### src/rtl/div_result_display_if.sv
// Handshake bundle between the integer divider and its result display:
// the divider's completion strobe and operands, and the BCD/display outputs.
interface div_result_display_if #(
   parameter int WIDTH = 4
);
   logic             done;
   logic [WIDTH-1:0] quo;
   logic [WIDTH-1:0] rem;
   logic             busy;
   logic             valid;
   logic [7:0]       q_bcd;
   logic [7:0]       r_bcd;
   logic [3:0]       an;
   logic [6:0]       seg;

   modport master (
      output done, quo, rem,
      input  busy, valid, q_bcd, r_bcd, an, seg
   );

   modport slave (
      input  done, quo, rem,
      output busy, valid, q_bcd, r_bcd, an, seg
   );
endinterface

### src/rtl/div_result_display.sv
// Captures the divider's quotient/remainder, converts both to BCD with serial
// double dabble, and scans them onto a 4-digit multiplexed seven-segment display.
module div_result_display #(
   parameter int WIDTH    = 4,
   parameter int SCAN_DIV = 50000
) (
   input  logic                 clk,
   input  logic                 rst,
   div_result_display_if.slave  bus
);
   localparam int SCAN_W = $clog2(SCAN_DIV);
   localparam int CNT_W  = $clog2(WIDTH + 1);

   generate
      if (WIDTH < 1 || WIDTH > 6) begin : g_bad_width
         $error("div_result_display: WIDTH must be in 1..6");
      end
      if (SCAN_DIV < 2) begin : g_bad_scan
         $error("div_result_display: SCAN_DIV must be at least 2");
      end
   endgenerate

   typedef enum logic {IDLE, CONV} state_t;

   state_t            state;
   logic [CNT_W-1:0]  cnt;
   logic              busy_r;
   logic              valid_r;
   logic [7:0]        q_bcd_r;
   logic [7:0]        r_bcd_r;
   logic [WIDTH-1:0]  q_sr;
   logic [WIDTH-1:0]  r_sr;
   logic [7:0]        q_acc;
   logic [7:0]        r_acc;
   logic [7:0]        q_adj;
   logic [7:0]        r_adj;
   logic [7:0]        q_shift;
   logic [7:0]        r_shift;

   logic [SCAN_W-1:0] scan_cnt;
   logic [1:0]        idx;
   logic [1:0]        idx_nxt;
   logic [3:0]        digit;
   logic              blank;
   logic [3:0]        an_r;
   logic [6:0]        seg_r;

   // Nibbles are corrected independently; no carry crosses a nibble boundary.
   function automatic logic [7:0] add3(input logic [7:0] acc);
      logic [3:0] lo;
      logic [3:0] hi;
      lo = acc[3:0];
      hi = acc[7:4];
      if (lo >= 4'd5) lo = lo + 4'd3;
      if (hi >= 4'd5) hi = hi + 4'd3;
      return {hi, lo};
   endfunction

   function automatic logic [6:0] seg7(input logic [3:0] d);
      case (d)
         4'd0:    return 7'b1000000;
         4'd1:    return 7'b1111001;
         4'd2:    return 7'b0100100;
         4'd3:    return 7'b0110000;
         4'd4:    return 7'b0011001;
         4'd5:    return 7'b0010010;
         4'd6:    return 7'b0000010;
         4'd7:    return 7'b1111000;
         4'd8:    return 7'b0000000;
         4'd9:    return 7'b0010000;
         default: return 7'b1111111;
      endcase
   endfunction

   assign q_adj   = add3(q_acc);
   assign r_adj   = add3(r_acc);
   assign q_shift = {q_adj[6:0], q_sr[WIDTH-1]};
   assign r_shift = {r_adj[6:0], r_sr[WIDTH-1]};

   always_ff @(posedge clk or negedge rst) begin
      if (!rst) begin
         state   <= IDLE;
         cnt     <= '0;
         busy_r  <= 1'b0;
         valid_r <= 1'b0;
         q_bcd_r <= 8'h00;
         r_bcd_r <= 8'h00;
      end else begin
         valid_r <= 1'b0;
         case (state)
            IDLE: begin
               if (bus.done) begin
                  state  <= CONV;
                  busy_r <= 1'b1;
                  cnt    <= CNT_W'(WIDTH);
               end
            end
            CONV: begin
               cnt <= cnt - 1'b1;
               if (cnt == CNT_W'(1)) begin
                  state   <= IDLE;
                  busy_r  <= 1'b0;
                  valid_r <= 1'b1;
                  q_bcd_r <= q_shift;
                  r_bcd_r <= r_shift;
               end
            end
         endcase
      end
   end

   // Shift datapath carries no reset; the FSM alone decides when it is meaningful.
   always_ff @(posedge clk) begin
      if (state == IDLE && bus.done) begin
         q_sr  <= bus.quo;
         r_sr  <= bus.rem;
         q_acc <= 8'h00;
         r_acc <= 8'h00;
      end else if (state == CONV) begin
         q_sr  <= q_sr << 1;
         r_sr  <= r_sr << 1;
         q_acc <= q_shift;
         r_acc <= r_shift;
      end
   end

   assign idx_nxt = idx + 2'd1;

   always_comb begin
      digit = 4'd0;
      case (idx_nxt)
         2'd0: digit = r_bcd_r[3:0];
         2'd1: digit = r_bcd_r[7:4];
         2'd2: digit = q_bcd_r[3:0];
         2'd3: digit = q_bcd_r[7:4];
      endcase
   end

   // Odd indices are tens digits, which blank when zero.
   assign blank = idx_nxt[0] && (digit == 4'd0);

   always_ff @(posedge clk or negedge rst) begin
      if (!rst) begin
         scan_cnt <= '0;
         idx      <= 2'd0;
         an_r     <= 4'b1110;
         seg_r    <= 7'b1000000;
      end else if (scan_cnt == SCAN_W'(SCAN_DIV - 1)) begin
         scan_cnt <= '0;
         idx      <= idx_nxt;
         an_r     <= ~(4'b0001 << idx_nxt);
         seg_r    <= blank ? 7'b1111111 : seg7(digit);
      end else begin
         scan_cnt <= scan_cnt + 1'b1;
      end
   end

   assign bus.busy  = busy_r;
   assign bus.valid = valid_r;
   assign bus.q_bcd = q_bcd_r;
   assign bus.r_bcd = r_bcd_r;
   assign bus.an    = an_r;
   assign bus.seg   = seg_r;
endmodule

### src/flat_wrapper.sv
// flat-port wrapper written by rule: the top's interface ports become plain ports
module div_result_display_flat 
#(
   parameter int WIDTH    = 4,
   parameter int SCAN_DIV = 50000
)
  (clk, rst, bus_done, bus_quo, bus_rem, bus_busy, bus_valid, bus_q_bcd, bus_r_bcd, bus_an, bus_seg);
  div_result_display_if #(.WIDTH(WIDTH)) bus_i ();
  input  logic clk;
  input  logic rst;
  input wire logic [$bits(bus_i.done)-1:0] bus_done;
  input wire logic [$bits(bus_i.quo)-1:0] bus_quo;
  input wire logic [$bits(bus_i.rem)-1:0] bus_rem;
  output wire logic [$bits(bus_i.busy)-1:0] bus_busy;
  output wire logic [$bits(bus_i.valid)-1:0] bus_valid;
  output wire logic [$bits(bus_i.q_bcd)-1:0] bus_q_bcd;
  output wire logic [$bits(bus_i.r_bcd)-1:0] bus_r_bcd;
  output wire logic [$bits(bus_i.an)-1:0] bus_an;
  output wire logic [$bits(bus_i.seg)-1:0] bus_seg;
  assign bus_i.done = bus_done;
  assign bus_i.quo = bus_quo;
  assign bus_i.rem = bus_rem;
  assign bus_busy = bus_i.busy;
  assign bus_valid = bus_i.valid;
  assign bus_q_bcd = bus_i.q_bcd;
  assign bus_r_bcd = bus_i.r_bcd;
  assign bus_an = bus_i.an;
  assign bus_seg = bus_i.seg;
  div_result_display #(.WIDTH(WIDTH), .SCAN_DIV(SCAN_DIV)) u_core (.clk(clk), .rst(rst), .bus(bus_i));
endmodule
### config.mk
export PLATFORM = asap7
export DESIGN_NAME = div_result_display_flat
export DESIGN_NICKNAME = d
export VERILOG_FILES = /design/src/rtl/div_result_display_if.sv /design/src/rtl/div_result_display.sv /design/src/flat_wrapper.sv
export SDC_FILE = /design/constraint.sdc
export NUM_CORES = 1
export LEC_CHECK = 0
export ABC_AREA = 1
export BUFFER_PORTS_ARGS = -buffer_cell BUFx2_ASAP7_75t_R
export CORE_ASPECT_RATIO = 0.9
export CORE_MARGIN = 1.2
export CORE_UTILIZATION = 60
export CORNER = TC
export DETAILED_ROUTE_END_ITERATION = 10
export GPL_TIMING_DRIVEN = 1
export PLACE_DENSITY = 0.93
export SETUP_SLACK_MARGIN = 30.0
export SLEW_MARGIN = 5
export SYNTH_ARGS = -nofsm -noshare
export SYNTH_HDL_FRONTEND = slang
export SYNTH_SLANG_ARGS = --single-unit
### constraint.sdc
# times in ps, capacitances in fF
create_clock -name clk -period 305 [get_ports clk]
set_input_delay 61 -clock clk [delete_from_list [all_inputs] [get_ports clk]]
set_output_delay 61 -clock clk [all_outputs]
set_load 2 [all_outputs]
### asap7_excerpts/config.mk
# Some lines of asap7/config.mk
# The design's config.mk overrides what is set with ?=.
export DONT_USE_CELLS          = *x1p*_ASAP7* *xp*_ASAP7*
export DONT_USE_CELLS          += SDF* ICG*
export IO_PLACER_H             ?= M4
export IO_PLACER_V             ?= M5
export PLACE_DENSITY ?= 0.60
export MIN_ROUTING_LAYER       ?= M2
export MIN_CLK_ROUTING_LAYER   ?= M4
export MAX_ROUTING_LAYER       ?= M7
### asap7_excerpts/tech.lef
# Some lines of asap7/lef/asap7_tech_1x_201209.lef
LAYER M1
  TYPE ROUTING ;
  DIRECTION VERTICAL ;
  PITCH 0.036 ;
  WIDTH 0.018 ;
END M1
LAYER M2
  TYPE ROUTING ;
  DIRECTION HORIZONTAL ;
  WIDTH 0.018 ;
  PITCH 0.045 0.036 ;
END M2
LAYER M3
  TYPE ROUTING ;
  DIRECTION VERTICAL ;
  PITCH 0.036 ;
  WIDTH 0.018 ;
END M3
LAYER M4
  TYPE ROUTING ;
  DIRECTION HORIZONTAL ;
  PITCH 0.048 ;
  WIDTH 0.024 ;
END M4
LAYER M5
  TYPE ROUTING ;
  DIRECTION VERTICAL ;
  PITCH 0.048 ;
  WIDTH 0.024 ;
END M5
LAYER M6
  TYPE ROUTING ;
  DIRECTION HORIZONTAL ;
  PITCH 0.064 ;
  WIDTH 0.032 ;
END M6
LAYER M7
  TYPE ROUTING ;
  DIRECTION VERTICAL ;
  PITCH 0.064 ;
  WIDTH 0.032 ;
  TYPE ROUTING ;
  DIRECTION VERTICAL ;
END M7
# Some lines of asap7/lef/asap7sc7p5t_28_R_1x_220121a.lef
SITE asap7sc7p5t
  CLASS CORE ;
  SIZE 0.054 BY 0.270 ;
END asap7sc7p5t
### asap7_excerpts/setRC.tcl
# Some lines of asap7/setRC.tcl
# kohm/um and fF/um, for estimates until the routed wires are extracted.
set_layer_rc -layer M2 -resistance 4.62311E-02 -capacitance 1.84542E-01
set_layer_rc -layer M3 -resistance 3.63251E-02 -capacitance 1.53955E-01
set_layer_rc -layer M4 -resistance 2.03083E-02 -capacitance 1.89434E-01
set_layer_rc -layer M5 -resistance 1.93005E-02 -capacitance 1.71593E-01
set_layer_rc -layer M6 -resistance 1.18619E-02 -capacitance 1.76146E-01
set_layer_rc -layer M7 -resistance 1.25311E-02 -capacitance 1.47030E-01
set_wire_rc -signal -resistance 3.23151E-02 -capacitance 1.73323E-01
set_wire_rc -clock -resistance 5.13971E-02 -capacitance 1.44549E-01
### asap7_excerpts/cells.lib
/* An excerpt, not the whole library; the values are those that the flow read. Cells: for some kinds
   of gate, the type with the most total area after synthesis (run 1). It also covers part of the
   worst setup path after layout (run 1). Some of that path's arcs have their delay table, with only
   the index points near the path's slews and loads. All files have the units and conditions of the
   first. Everything else is left out. */
/* asap7/lib/NLDM/asap7sc7p5t_AO_RVT_TT_nldm_211120.lib.gz */
library (asap7sc7p5t_AO_RVT_TT_nldm_211120) {
  delay_model : table_lookup;
  capacitive_load_unit (1,ff);
  leakage_power_unit : "1pW";
  time_unit : "1ps";
  voltage_unit : "1V";
  input_threshold_pct_fall : 50;
  input_threshold_pct_rise : 50;
  nom_temperature : 25;
  nom_voltage : 0.7;
  output_threshold_pct_fall : 50;
  output_threshold_pct_rise : 50;
  slew_lower_threshold_pct_fall : 10;
  slew_lower_threshold_pct_rise : 10;
  slew_upper_threshold_pct_fall : 90;
  slew_upper_threshold_pct_rise : 90;
  operating_conditions (PVT_0P7V_25C) {
    process : 1;
    temperature : 25;
    voltage : 0.7;
  }
  lu_table_template (delay_template_7x7_x1) {
    variable_1 : input_net_transition;
    variable_2 : total_output_net_capacitance;
  }
  cell (AO21x1_ASAP7_75t_R) {
    area : 0.08748;
    leakage_power () {
      value : 121.333;
    }
    pin (Y) {
      direction : output;
      function : "(A1 * A2) + (B)";
      max_capacitance : 46.08;
    }
    pin (A1) {
      direction : input;
      capacitance : 0.556025;
      rise_capacitance : 0.556025;
      fall_capacitance : 0.547479;
    }
    pin (A2) {
      direction : input;
      capacitance : 0.57002;
      rise_capacitance : 0.57002;
      fall_capacitance : 0.56961;
    }
    pin (B) {
      direction : input;
      capacitance : 0.570737;
      rise_capacitance : 0.56451;
      fall_capacitance : 0.570737;
    }
  }
  cell (AOI21x1_ASAP7_75t_R) {
    area : 0.11664;
    pin (Y) {
      direction : output;
      function : "(!A1 * !B) + (!A2 * !B)";
      max_capacitance : 23.04;
      timing () {
        related_pin : "A1";
        timing_sense : negative_unate;
        timing_type : combinational;
        cell_fall (delay_template_7x7_x1) {
          index_1 ("5, 10, 20, 40");
          index_2 ("0.72, 1.44, 2.88, 5.76");
          values ( \
            "8.00895, 10.1289, 14.2799, 22.5099", \
            "9.59464, 11.6793, 15.8575, 24.0835", \
            "12.3065, 14.8763, 19.2206, 27.3657", \
            "15.9235, 19.3821, 25.0564, 34.2292" \
          );
        }
      }
    }
    pin (A1) {
      direction : input;
      capacitance : 1.11252;
      rise_capacitance : 1.09883;
      fall_capacitance : 1.11252;
    }
    pin (A2) {
      direction : input;
      capacitance : 0.963289;
      rise_capacitance : 0.963289;
      fall_capacitance : 0.962465;
    }
    pin (B) {
      direction : input;
      capacitance : 1.13437;
      rise_capacitance : 1.13437;
      fall_capacitance : 1.1324;
    }
  }
}
/* asap7/lib/NLDM/asap7sc7p5t_INVBUF_RVT_TT_nldm_220122.lib.gz */
library (asap7sc7p5t_INVBUF_RVT_TT_nldm_211120) {
  cell (INVx1_ASAP7_75t_R) {
    area : 0.04374;
    leakage_power () {
      value : 51.1588;
    }
    pin (Y) {
      direction : output;
      function : "!A";
      max_capacitance : 46.08;
    }
    pin (A) {
      direction : input;
      capacitance : 0.619928;
      rise_capacitance : 0.619928;
      fall_capacitance : 0.619647;
    }
  }
}
/* asap7/lib/NLDM/asap7sc7p5t_SEQ_RVT_TT_nldm_220123.lib */
library (asap7sc7p5t_SEQ_RVT_TT_nldm_220123) {
  lu_table_template (delay_template_7x7) {
    variable_1 : input_net_transition;
    variable_2 : total_output_net_capacitance;
  }
  cell (DFFASRHQNx1_ASAP7_75t_R) {
    area : 0.37908;
    leakage_power () {
      value : 288.555;
    }
    pin (QN) {
      direction : output;
      function : "IQN";
      max_capacitance : 46.08;
      timing () {
        related_pin : "CLK";
        timing_sense : non_unate;
        timing_type : rising_edge;
        cell_fall (delay_template_7x7) {
          index_1 ("10, 20, 40");
          index_2 ("0.72, 1.44, 2.88, 5.76");
          values ( \
            "54.0278, 59.8579, 68.9454, 82.3745", \
            "57.3852, 63.2169, 72.3062, 85.7377", \
            "63.0432, 68.8819, 77.9739, 91.4094" \
          );
        }
      }
    }
    pin (CLK) {
      direction : input;
      capacitance : 0.462899;
      rise_capacitance : 0.462899;
      fall_capacitance : 0.461096;
    }
    pin (D) {
      direction : input;
      capacitance : 0.561679;
      rise_capacitance : 0.561679;
      fall_capacitance : 0.558755;
    }
    pin (RESETN) {
      direction : input;
      capacitance : 0.73979;
      rise_capacitance : 0.73979;
      fall_capacitance : 0.737324;
    }
    pin (SETN) {
      direction : input;
      capacitance : 1.07945;
      rise_capacitance : 1.07724;
      fall_capacitance : 1.07945;
    }
    ff (IQN,IQNN) {
      clear : "!SETN";
      clocked_on : "CLK";
      next_state : "!D";
      preset : "!RESETN";
    }
  }
}
/* asap7/lib/NLDM/asap7sc7p5t_SIMPLE_RVT_TT_nldm_211120.lib.gz */
library (asap7sc7p5t_SIMPLE_RVT_TT_nldm_211120) {
  lu_table_template (delay_template_7x7_x1) {
    variable_1 : input_net_transition;
    variable_2 : total_output_net_capacitance;
  }
  cell (NAND2x1_ASAP7_75t_R) {
    area : 0.08748;
    pin (Y) {
      direction : output;
      function : "(!A) + (!B)";
      max_capacitance : 46.08;
      timing () {
        related_pin : "A";
        timing_sense : negative_unate;
        timing_type : combinational;
        cell_fall (delay_template_7x7_x1) {
          index_1 ("20, 40, 80");
          index_2 ("0.72, 1.44");
          values ( \
            "10.6367, 13.1409", \
            "13.2224, 16.3091", \
            "16.2852, 20.5129" \
          );
        }
      }
    }
    pin (A) {
      direction : input;
      capacitance : 0.990183;
      rise_capacitance : 0.990183;
      fall_capacitance : 0.953971;
    }
    pin (B) {
      direction : input;
      capacitance : 0.990331;
      rise_capacitance : 0.988843;
      fall_capacitance : 0.990331;
    }
  }
  cell (NOR2x2_ASAP7_75t_R) {
    area : 0.1458;
    pin (Y) {
      direction : output;
      function : "(!A * !B)";
      max_capacitance : 92.16;
      timing () {
        related_pin : "B";
        timing_sense : negative_unate;
        timing_type : combinational;
        cell_fall (delay_template_7x7_x1) {
          index_1 ("20, 40, 80");
          index_2 ("5.76, 11.52, 23.04");
          values ( \
            "20.0166, 29.4381, 48.2054", \
            "26.3428, 36.6075, 55.2911", \
            "35.2838, 48.8873, 69.9344" \
          );
        }
      }
    }
    pin (A) {
      direction : input;
      capacitance : 1.93079;
      rise_capacitance : 1.86264;
      fall_capacitance : 1.93079;
    }
    pin (B) {
      direction : input;
      capacitance : 2.05083;
      rise_capacitance : 2.05083;
      fall_capacitance : 2.04352;
    }
  }
}
Use of the excerpt's cells after synthesis (run 1)
Cells by type: DFFASRHQNx1 (count 51, total area 19.333 um^2); AO21x1 (count 42, total area 3.674 um^2); INVx1 (count 70, total area 3.062 um^2); NAND2x1 (count 27, total area 2.362 um^2); AOI21x1 (count 12, total area 1.400 um^2); NOR2x2 (count 8, total area 1.166 um^2); other types (30) (count 183, total area 25.267 um^2); total (count 393, total area 56.264 um^2).

Worst setup path after layout (run 1), arc by arc
With extracted wires. A load is pins plus wire; the timer also models wire resistance, so a delay can differ from the table's value at that load.

Path type: register to register. Launch clock arrival: 64.7 ps.

Arcs: DFFASRHQNx1 (arc CLK->QN, transitions rise->fall, wire delay to the input 0.0 ps, input slew 37.2 ps, fanout 2, output load 2.20 fF, cell delay 72.8 ps); BUFx6f (arc A->Y, transitions fall->fall, wire delay to the input 0.2 ps, input slew 34.0 ps, fanout 5, output load 6.89 fF, cell delay 28.3 ps); NOR2x2 (arc A->Y, transitions fall->rise, wire delay to the input 0.4 ps, input slew 13.7 ps, fanout 5, output load 6.07 fF, cell delay 21.0 ps); NAND2x1 (arc A->Y, transitions rise->fall, wire delay to the input 0.5 ps, input slew 32.8 ps, fanout 1, output load 1.38 fF, cell delay 14.8 ps); NAND2x1 (arc A->Y, transitions fall->rise, wire delay to the input 0.2 ps, input slew 15.9 ps, fanout 1, output load 2.20 fF, cell delay 20.3 ps); NOR2x2 (arc B->Y, transitions rise->fall, wire delay to the input 0.2 ps, input slew 26.9 ps, fanout 4, output load 8.17 fF, cell delay 25.9 ps); NAND2x2 (arc B->Y, transitions fall->rise, wire delay to the input 0.6 ps, input slew 36.4 ps, fanout 2, output load 3.48 fF, cell delay 23.0 ps); NAND2x1 (arc B->Y, transitions rise->fall, wire delay to the input 0.2 ps, input slew 28.8 ps, fanout 1, output load 1.17 fF, cell delay 13.5 ps); NAND2x1 (arc A->Y, transitions fall->rise, wire delay to the input 0.1 ps, input slew 15.4 ps, fanout 1, output load 1.34 fF, cell delay 16.6 ps); AOI21x1 (arc A1->Y, transitions rise->fall, wire delay to the input 0.2 ps, input slew 19.4 ps, fanout 1, output load 2.09 fF, cell delay 16.6 ps); NAND2x2 (arc B->Y, transitions fall->rise, wire delay to the input 0.2 ps, input slew 21.7 ps, fanout 1, output load 0.80 fF, cell delay 12.2 ps).

Data arrival time: 332.5 ps. Required time: 352.8 ps. Slack: 20.2 ps.

==> out/qor.csv, run 1 <==
stage,metric,value,unit
run_status,status,finished clean,
timing,finalClockSkew,8.912,ps
floorplan,core_area,90.45,um^2
floorplan,die_w,12.61,um
logic_synthesis,yosysWarningCount,1,
pwr,sw_frac_of_total,42.36,%
clock_tree,cts.sinks,75,
timing,rsz0062_at_grt,true,
logic_synthesis,syn_area_per_cell,0.1432,um^2
hold_path,min_path_cells,2,
clock_tree,htree_levels,3,
worst_setup_path,worstPathMaxFanout,5,
global_route,grt_max_degree,30,
timing,worst_slew_pin_slew,170.9,ps
worst_setup_path,setup.worst_path.end_class,register,
hold_path,hp-class,in2reg,
timing,fmax,3.512,GHz
timing,hold_violations,0,
pwr,powerDensity,17420,nW/um^2
floorplan,dieHeight,11.59,um
route,ant_nets,0,
global_route,track_usage,8.638,%
clock_tree,clock_latency,68,ps
pwr,total_leakage_power,0.05120,uW
clock_tree,cts_root_buf,BUFx2,
placement,routabilityCongestion,0.5803,
logic_synthesis,async_flop_share,68.00,%
placement,dp_hpwl,733.9,um
cells_and_area,multi_input_area,25.40,um^2
timing,period_share,93.37,%
global_route,grt_overflow,0,
worst_setup_path,worstPathRequired,353,ps
route,first_pass_iters,4,
pwr,clock_power_share,13.1,%
route,via_per_inst,6.293,
logic_synthesis,synth_cells,393,
global_route,grt_pass1_vias,3635,
pwr,finalPower,1160,uW
cells_and_area,nFillCells,367,
placement,io_buffers,39,
floorplan,dieArea,146.1,um^2
cells_and_area,antenna_cells,0,
route,drt_iter0_drc,78,
clock_tree,cts.clk_slew.worst_paths,42,ps
worst_setup_path,r2r_cells,10,
timing,setup_violations,0,
route,drc,0,
floorplan,num_rows,33,
timing,slew_headroom,46.60,%
timing,tns,0,ps
cells_and_area,seq_area,26.33,um^2
placement,place_ws,19.33,ps
route,route.detailed.wl_per_inst,1.729,um
worst_setup_path,worstSetupPathType,reg2reg,
floorplan,ioPinCount,40,
route,via_count,3675,
clock_tree,tritoncts,built,
pwr,p_int,668.6,uW
cells_and_area,drive_above_1_share,29.15,%
logic_synthesis,netlist_area,56.26,um^2
clock_tree,cts_max_path_buffers,2,
pwr,p_switching,491.4,uW
logic_synthesis,synthFlopType,DFFASRHQNx1,
worst_setup_path,cp.arrival,333,ps
cells_and_area,area_growth,18.35,%
timing,slew_viol_final,0,
pwr,ir_drop,5.222,mV
global_route,grt_pass1_wl,1665,um
logic_synthesis,synth-seq-area-share,46.80,%
logic_synthesis,ys_types,36,
job,cap_violations,0,
pwr,pwr-share-comb,49.8,%
pwr,p_seq_share,37.1,%
logic_synthesis,ys_ff_latch,75,
timing,min_period,284.8,ps
worst_setup_path,worstSetupStartpointType,register,
route,wl,1010,um
timing,setup_ws,20.23,ps
clock_tree,cts_buffers,9,
floorplan,start_util,62.20,%
cells_and_area,nNetsFinal,524,
-- kinds of logic after synthesis --
| kind of cell | Yosys count | share of synthesized area, % |
|---|---|---|
| AO/OA/AOI/OAI | 102 | 19.82 |
| flip-flops | 75 | 46.80 |
| AND/OR/NAND/NOR | 114 | 21.12 |
| buffers and inverters | 87 | 8.189 |
| XOR/XNOR | 14 | 3.991 |
| other | 1 | 0.07774 |
-- Yosys cell counts (3+ instances only) --
library cell / count / share of area (%)
AOI21x1: 12 / 2.5
OAI22x1: 12 / 3.1
BUFx2: 7 / 0.91
NAND2x1: 27 / 4.2
DFFHQNx1: 24 / 12
OA21x2: 11 / 2.0
NAND2x2: 7 / 1.8
DFFASRHQNx1: 51 / 34
XOR2x2: 13 / 3.7
OR3x1: 4 / 0.62
AND3x1: 4 / 0.62
BUFx3: 3 / 0.47
OAI21x1: 9 / 1.9
NAND3x1: 8 / 2.3
AO21x1: 42 / 6.5
AND2x2: 13 / 2.0
AND4x1: 3 / 0.54
INVx1: 70 / 5.4
AO22x1: 12 / 2.8
NOR2x1: 35 / 5.4
NOR2x2: 8 / 2.1
-- sequential cells by signal, indices dropped and copies added (netlist names), 4 cells and up --
| signal | flops |
|---|---|
| u_core.bus.seg | 7 |
| u_core.q_sr | 4 |
| u_core.r_sr | 4 |
| u_core.bus.q_bcd | 8 |
| u_core.bus.r_bcd | 8 |
| u_core.r_acc | 8 |
| u_core.bus.an | 4 |
| u_core.scan_cnt | 16 |
| u_core.q_acc | 8 |
-- critical path, cell delays in order, from the launching register on --
cell,delay [ps]
DFFASRHQNx1,73
BUFx6f,28
NOR2x2,21
NAND2x1,15
NAND2x1,20
NOR2x2,26
NAND2x2,23
NAND2x1,13
NAND2x1,17
AOI21x1,17
NAND2x2,12
-- layer usage --
layer	routed length, um	vias up	part of all wire [%]	global-route usage, %
M7	0	-	0	0
M2	325	1968	32	17.33
M4	103	44	10	2.513
M1	-	1439	-	-
M3	540	224	53	19.04
M6	0	0	0	0
M5	41	0	4.1	3.128
-- timing repair --
| item | CTS | global route |
|---|---|---|
| hold buffers | 0 | 0 |
| endpoints found under the setup margin | 7 | 9 |
| pin swaps | 14 | 9 |
| setup buffers | 15 | 6 |
| gates cloned | 1 | 0 |
| resized for setup | 8 | 1 |
-- area by class of cell --
type	count	share of cell area (%)
clock inverter	6	1.029
tie	51	3.350
timing repair buffer	71	8.737
clock buffer	10	1.160
multi-input combinational	230	38.14
inverter	75	5.146
sequential	75	39.54
tap	66	2.890
-- per-stage QoR --
stage / std cells / util (%) / hold slack (ps) / instance area (um^2)
floorplan: 443 / - / 34.33 / 58.45
global placement: 546 / 69.62 / 51.85 / 62.97
detailed placement: 546 / 69.62 / 52.93 / 62.97
CTS: 578 / 72.97 / 6.519 / 66.00
global route: 584 / 73.61 / 1.814 / 66.59
finish: 584 / 73.61 / 6.816 / 66.59
-- power groups by stage --
stage | clock [uW] | combinational, uW | sequential [uW]
2_1_floorplan | 0 | 473 | 434
3_3_place_gp | 0 | 542 | 439
3_5_place_dp | 0 | 552 | 441
4_1_cts | 151 | 570 | 431
5_1_grt | 162 | 605 | 436
6_report | 152 | 578 | 431
-- cells in the final DEF, fill, tap and decap left out, types with 12 or more instances in the layout --
| master | synthesis | final |
|---|---|---|
| INVx1 | 70 | 70 |
| BUFx3 | 3 | 29 |
| OAI22x1 | 12 | 12 |
| DFFASRHQNx1 | 51 | 51 |
| AO21x1 | 42 | 42 |
| TIEHIx1 | 1 | 51 |
| NAND2x1 | 27 | 25 |
| NOR2x1 | 35 | 35 |
| XOR2x2 | 13 | 13 |
| DFFHQNx1 | 24 | 24 |
| BUFx2 | 7 | 48 |
| AO22x1 | 12 | 12 |
| AND2x2 | 13 | 13 |
| AOI21x1 | 12 | 12 |
-- path summary, 6_finish.rpt --
path	startpoint	to	slack, ps
setup / recovery	u_core.idx[1]	u_core.bus.seg[5]	20
setup reg to reg	u_core.idx[1]	u_core.bus.seg[5]	20
hold / removal	bus_quo[1]	u_core.q_sr[1]	7
hold reg to reg	u_core.q_sr[3]	u_core.q_acc[0]	51
max in group asynchronous	rst	u_core.cnt[1]	209
min in group asynchronous	rst	u_core.bus.seg[3]	8
No activity file was read; power rests on OpenSTA's default activity.
==> inputs of run 2 (changes only) <==
--- a/config.mk
+++ b/config.mk
@@ -5,7 +5,7 @@
 export SDC_FILE = /design/constraint.sdc
 export NUM_CORES = 1
 export LEC_CHECK = 0
-export ABC_AREA = 1
+export ABC_AREA = 0
 export BUFFER_PORTS_ARGS = -buffer_cell BUFx2_ASAP7_75t_R
 export CORE_ASPECT_RATIO = 0.9
 export CORE_MARGIN = 1.2
==> run 2 against run 1 <==
Sequential power increased by 14%. Wire length increased by 1.5%. Clock skew decreased by 2.5 ps. Non-clock buffer count increased by 7. Power increased by 8.7%. Critical path depth decreased by 3. Global-route usage about the same. Final cell count increased by 0.86%. Fmax decreased by 3.7%. Core utilization increased by 1.2 points. Worst hold slack improved by 3.7 ps. Synthesized cell count increased by 1.3%. Critical path type unchanged. Largest power group unchanged.
==> out/qor.csv, run 2 <==
stage,metric,value,unit,change
placement,placed_cell_area,64.06,um^2,+1.7%
placement,place_ws,10.04,ps,-9.285 ps
cells_and_area,seq_area,26.33,um^2,unchanged
clock_tree,cts.sinks,75,,unchanged
global_route,track_usage,8.657,%,+0.019 points
clock_tree,htree_levels,3,,unchanged
floorplan,start_util,62.51,%,+0.31 points
job,cap_violations,0,,unchanged
worst_setup_path,worstSetupPathType,reg2reg,,
cells_and_area,fin_area,67.68,um^2,+1.6%
clock_tree,holdBufCountCts,0,,unchanged
logic_synthesis,synthFlopType,DFFASRHQNx1,,
logic_synthesis,yosys.area.top_type_share,34.19,%,-0.17 points
timing,min_period,295.8,ps,+11.06 ps
cells_and_area,multi_input_area,26.54,um^2,+4.5%
clock_tree,tritoncts,built,,
cells_and_area,antenna_cells,0,,unchanged
timing,slew_headroom,57.80,%,+11 points
hold_path,hp-class,in2async,,
floorplan,dieArea,146.6,um^2,+0.40%
timing,hold_violations,0,,unchanged
clock_tree,cts.clk_slew.worst_paths,39,ps,-3 ps
placement,dp_hpwl,720.3,um,-1.9%
logic_synthesis,async_flop_share,68.00,%,unchanged
logic_synthesis,synthTopCellsByCount,"INVx1 (54), DFFASRHQNx1 (51), NAND2x1 (40)",,
worst_setup_path,critPathTopFamily,compound AO/OA/AOI/OAI gates,,
floorplan,num_rows,33,,unchanged
floorplan,dieHeight,11.61,um,+0.20%
route,drt_iter0_drc,76,,-2.6%
timing,rsz0062_at_grt,true,,
worst_setup_path,worstPathRequired,366,ps,+14 ps
worst_setup_path,worstSetupStartpointType,register,,
logic_synthesis,syn_area_per_cell,0.1421,um^2,-0.77%
placement,routabilityCongestion,0.5446,,-6.2%
route,ant_nets,0,,unchanged
timing,fmax,3.380,GHz,-3.7%
logic_synthesis,netlist_area,56.54,um^2,+0.49%
worst_setup_path,cp_slowest_stage_delay,71,ps,-2 ps
route,via_count,3931,,+7.0%
worst_setup_path,worstPathMaxFanout,6,,+1
pwr,ir_drop,5.281,mV,+1.1%
cells_and_area,nNetsFinal,529,,+0.95%
cells_and_area,nFillCells,408,,+11%
cells_and_area,largest_register_ffs,16,,unchanged
clock_tree,clock_latency,65,ps,-3 ps
global_route,grt_pass1_wl,1701,um,+2.2%
logic_synthesis,yosysWarningCount,1,,unchanged
global_route,grt_max_degree,36,,+20%
floorplan,die_w,12.63,um,+0.20%
cells_and_area,layout_common_cells,"INVx1 (51), DFFASRHQNx1 (51), TIEHIx1 (51)",,
route,drc,0,,unchanged
worst_setup_path,path_buf_inv,1,,unchanged
timing,setup_violations,0,,unchanged
timing,finalClockSkew,6.436,ps,-2.476 ps
route,route.detailed.wl_per_inst,1.740,um,+0.62%
logic_synthesis,ys_ff_latch,75,,unchanged
global_route,grt_pass1_vias,3689,,+1.5%
logic_synthesis,synth_largest_area_cell,DFFASRHQNx1,,
timing,period_share,96.99,%,+3.6 points
route,first_pass_iters,4,,unchanged
timing,worst_slew_pin_slew,135.0,ps,-35.83 ps
pwr,total_leakage_power,0.05478,uW,+7.0%
timing,slew_viol_final,0,,unchanged
cells_and_area,largest-register,u_core.scan_cnt,,
logic_synthesis,synth-seq-area-share,46.57,%,-0.23 points
logic_synthesis,synth_cells,398,,+1.3%
logic_synthesis,ys_types,29,,-19%
logic_synthesis,synth_area_leaders,"DFFASRHQNx1 (34%), DFFHQNx1 (12%), NAND2x1 (6.2%), OAI21x1 (6.0%), OA21x2 (5.2%)",,
floorplan,ioPinCount,40,,unchanged
route,wl,1025,um,+1.5%
logic_synthesis,synth_most_common_cell,INVx1,,
cells_and_area,area_growth,19.70,%,
worst_setup_path,slowest_stage,DFFASRHQNx1,,
cells_and_area,drive_above_1_share,36.33,%,+7.2 points
worst_setup_path,setup.worst_path.end_class,register,,
clock_tree,cts_buffers,9,,unchanged
worst_setup_path,cp_cell_sequence,BUFx6f -> NAND2x1 -> OA211x2 -> OR4x1 -> AO32x1 -> OR3x1 -> OA21x2,,
run_status,status,finished clean,,
placement,io_buffers,39,,unchanged
clock_tree,cts_root_buf,BUFx2,,
clock_tree,cts_max_path_buffers,2,,unchanged
floorplan,core_area,90.45,um^2,unchanged
route,via_per_inst,6.674,,+6.1%
timing,setup_ws,9.174,ps,-11.06 ps
worst_setup_path,cp.arrival,357,ps,+25 ps
global_route,grt_overflow,0,,unchanged
timing,tns,0,ps,unchanged
pwr,powerDensity,18630,nW/um^2,+7.0%
[run 2: cell families after synthesis]
kind of cell,share of synthesized area [%]
simple gates,18.23
compound gates,23.72
flops,46.57
xor+xnor,4.538
fa+ha+maj,0.2321
other cells,0.07736
buf+inv,6.627
[run 2: stage by stage]
| stage | total power, uW | cells | hold WS [ps] | utilization [%] |
|---|---|---|---|---|
| final | 1261 | 589 | 10.53 | 74.82 |
| after floorplan | 995.3 | 448 | 34.33 | - |
| after global placement | 1077 | 552 | 50.23 | 70.83 |
| after detailed placement | 1091 | 552 | 52.09 | 70.83 |
| after global routing | 1305 | 589 | 8.830 | 74.82 |
| after CTS | 1258 | 584 | 11.75 | 74.31 |
[run 2: repair_timing]
item / 4_1_cts / 5_1_grt
pin swaps: 23 / 10
setup endpoints to repair: 17 / 21
gates cloned: 2 / 0
resized for setup: 8 / 2
setup buffers: 14 / 5
[run 2: metal layers]
metal | wire length [um] | track usage (%)
M2 | 363 | 18.48
M3 | 551 | 18.89
M4 | 85 | 2.420
M5 | 24 | 2.123
M6 | 0 | 0
M7 | 0 | 0
[run 2: final cells by class]
class	instances	share of cell area [%]
clock inverter	3	0.3662
timing repair buffer	78	10.02
clock buffer	13	1.745
inverter	54	3.619
tap	66	2.844
multi-input combinational	249	39.21
tie	51	3.296
sequential	75	38.91
[run 2: path summary, 6_finish.rpt]
kind	slack [ps]	startpoint	depth (start not counted)	endpoint
max	9	u_core.idx[1]	7	u_core.bus.seg[2]
min	11	rst	1	u_core.bus.seg[0]
max reg2reg	9	u_core.idx[1]	7	u_core.bus.seg[2]
min reg2reg	46	u_core.q_sr[2]	1	u_core.q_sr[3]
max in group asynchronous	206	rst	2	u_core.idx[0]
min in group clk	23	bus_quo[0]	2	u_core.q_sr[0]
[run 2: report_power, final]
| part | internal, uW | switching, uW | total (uW) |
|---|---|---|---|
| sequential | 392 | 100 | 492 |
| clock | 65.3 | 103 | 168 |
| combinational | 309 | 293 | 601 |
==> inputs of run 3 (changes only) <==
--- a/config.mk
+++ b/config.mk
@@ -9,11 +9,12 @@
 export BUFFER_PORTS_ARGS = -buffer_cell BUFx2_ASAP7_75t_R
 export CORE_ASPECT_RATIO = 0.9
 export CORE_MARGIN = 1.2
-export CORE_UTILIZATION = 60
+export CORE_UTILIZATION = 40
 export CORNER = TC
 export DETAILED_ROUTE_END_ITERATION = 10
 export GPL_TIMING_DRIVEN = 1
-export PLACE_DENSITY = 0.93
+export HOLD_SLACK_MARGIN = 15.0
+export PLACE_DENSITY = 0.7
 export SETUP_SLACK_MARGIN = 30.0
 export SLEW_MARGIN = 5
 export SYNTH_ARGS = -nofsm -noshare
==> run 3 against run 2 <==
First-iteration DRC count increased by 66%. Final cell count up 1.5%. Die area is 39% higher. Register-to-register slack improved by 11 ps. Largest cell class unchanged. Count of clock-buffer cells in the layout down 3. Cell area rose by 0.34%. Sequential share of layout area shrank 0.13 points. Fmax increased by 3.8%. Core utilization is 26 points lower. Wire length fell by 2.3%.
==> out/qor.csv, run 3 (synthesis gave the netlist of run 2 again) <==
stage,metric,value,unit,change
cells_and_area,nNetsFinal,522,,-1.3%
cells_and_area,largest_register_ffs,16,,unchanged
job,cap_violations,0,,unchanged
clock_tree,cts_max_path_buffers,2,,unchanged
timing,rsz0062_at_grt,true,,
global_route,grt_max_degree,36,,unchanged
worst_setup_path,worstSetupStartpointType,register,,
floorplan,dieArea,204.3,um^2,+39%
clock_tree,clock_latency,66,ps,about the same
placement,io_buffers,39,,unchanged
floorplan,num_rows,41,,+24%
timing,setup_violations,0,,unchanged
clock_tree,htree_levels,3,,unchanged
cells_and_area,area_growth,20.11,%,
clock_tree,tritoncts,built,,
timing,min_period,285.1,ps,-10.70 ps
worst_setup_path,cp_cell_sequence,BUFx6f -> NAND2x2 -> OA211x2 -> OR4x1 -> AO32x1 -> OR3x1 -> OA21x2,,
route,via_per_inst,6.291,,-5.7%
global_route,track_usage,6.308,%,-2.3 points
timing,finalClockSkew,4.295,ps,-2.141 ps
worst_setup_path,worstPathRequired,366,ps,about the same
route,wl,1001,um,-2.3%
floorplan,start_util,40.95,%,-22 points
route,first_pass_iters,3,,-1
route,drc,0,,unchanged
timing,worst_slew_pin_slew,146.7,ps,+11.64 ps
worst_setup_path,worstPathMaxFanout,6,,unchanged
floorplan,ioPinCount,40,,unchanged
floorplan,die_w,14.93,um,+18%
clock_tree,cts.clk_slew.worst_paths,26,ps,-13 ps
route,ant_nets,0,,unchanged
route,route.detailed.wl_per_inst,1.674,um,-3.8%
timing,fmax,3.507,GHz,+3.8%
global_route,grt_pass1_wl,1656,um,-2.6%
hold_path,hp-class,in2async,,
run_status,status,finished clean,,
timing,period_share,93.48,%,-3.5 points
route,drt_iter0_drc,126,,+66%
global_route,grt_pass1_vias,3524,,-4.5%
cells_and_area,antenna_cells,0,,unchanged
floorplan,core_area,138.1,um^2,+53%
worst_setup_path,cp.arrival,346,ps,-11 ps
pwr,total_leakage_power,0.05341,uW,-2.5%
timing,hold_violations,0,,unchanged
cells_and_area,layout_common_cells,"INVx1 (51), DFFASRHQNx1 (51), TIEHIx1 (51)",,
worst_setup_path,cp_slowest_stage_delay,66,ps,-5 ps
worst_setup_path,setup.worst_path.end_class,register,,
timing,setup_ws,19.87,ps,+10.70 ps
clock_tree,cts.sinks,75,,unchanged
pwr,powerDensity,18810,nW/um^2,+0.97%
floorplan,dieHeight,13.68,um,+18%
placement,dp_hpwl,739,um,+2.6%
cells_and_area,drive_above_1_share,35.85,%,-0.48 points
placement,place_ws,11.55,ps,+1.504 ps
global_route,grt_overflow,0,,unchanged
clock_tree,cts_buffers,9,,unchanged
pwr,ir_drop,4.777,mV,-9.5%
worst_setup_path,worstSetupPathType,reg2reg,,
clock_tree,cts_root_buf,BUFx4,,
pwr,finalPower,1278,uW,+1.3%
route,via_count,3762,,-4.3%
timing,slew_viol_final,0,,unchanged
cells_and_area,stdcell_count,598,,+1.5%
placement,place_inst,570,,+3.3%
worst_setup_path,slowest_stage,DFFASRHQNx1,,
timing,slew_headroom,54.16,%,-3.6 points
cells_and_area,largest-register,u_core.scan_cnt,,
placement,routabilityCongestion,0.5293,,-2.8%
==> run 3: changes by cell type in the layout (fill, tap and decap cells not counted), sizes merged <==
cell | before | now
CKINVDC | 0 | 1
BUF | 91 | 81
INV | 57 | 59
==> run 3: layer usage <==
layer	track usage [%]	share of wire, %	up-vias	routed length (um)
M2	13.04	40	2083	399
M5	1.658	2.3	0	23
M6	0	0	0	0
M3	13.41	51	155	515
M1	-	-	1497	-
M7	0	0	-	0
M4	2.627	6.3	27	63
==> run 3: critical path: cells and delay by family (launching register included) <==
| kind | cells | cell delay (ps) |
|---|---|---|
| buffers and inverters | 1 | 25 |
| AO/OA/AOI/OAI | 3 | 102 |
| AND/OR/NAND/NOR | 3 | 87 |
| flip-flops | 1 | 66 |
==> run 3: through the flow <==
step | utilization, % | hold WS, ps | TNS, ps | instance area, um^2
6_report | 49.18 | 17.39 | 0 | 67.91
5_1_grt | 49.18 | 16.04 | 0 | 67.91
4_1_cts | 48.99 | 17.51 | 0 | 67.65
3_5_place_dp | 46.82 | 51.27 | 0 | 64.65
3_3_place_gp | 46.82 | 50.79 | 0 | 64.65
2_1_floorplan | - | 34.33 | -17.41 | 58.83
==> run 3: where the power goes <==
group / total [uW] / internal, uW / leakage, uW / switching (uW)
combinational: 594 / 308 / 0.0377 / 286
clock: 189 / 75.2 / 0.00202 / 114
sequential: 494 / 393 / 0.0137 / 101
total: 1280 / 776 / 0.0534 / 502
==> run 3: worst paths after layout <==
path,start,endpoint,slack (ps),cells after the start
hold / removal,rst,u_core.bus.seg[4],17,1
setup reg to reg,u_core.idx[1],u_core.bus.seg[2],20,7
max in group asynchronous,rst,u_core.bus.busy,201,2
min in group clk,bus_rem[0],u_core.r_sr[0],24,2
setup / recovery,u_core.idx[1],u_core.bus.seg[2],20,7
hold reg to reg,u_core.q_sr[1],u_core.q_sr[2],51,1
==> run 3: final cells by class <==
type,count,area [um^2]
clock buffer,10,1.094
fill,668,70.17
sequential,75,26.33
clock inverter,6,0.7873
tie,51,2.231
multi-input combinational,249,26.61
timing repair buffer,71,6.036
tap,82,2.391
inverter,54,2.435
==> run 3: timing repair <==
action / in CTS / in global routing
pin swaps: 13 / 13
setup endpoints to repair: 16 / 17
hold buffers: 0 / 0
setup buffers: 9 / 0
gates resized for setup: 6 / 7
gates cloned: 3 / 0
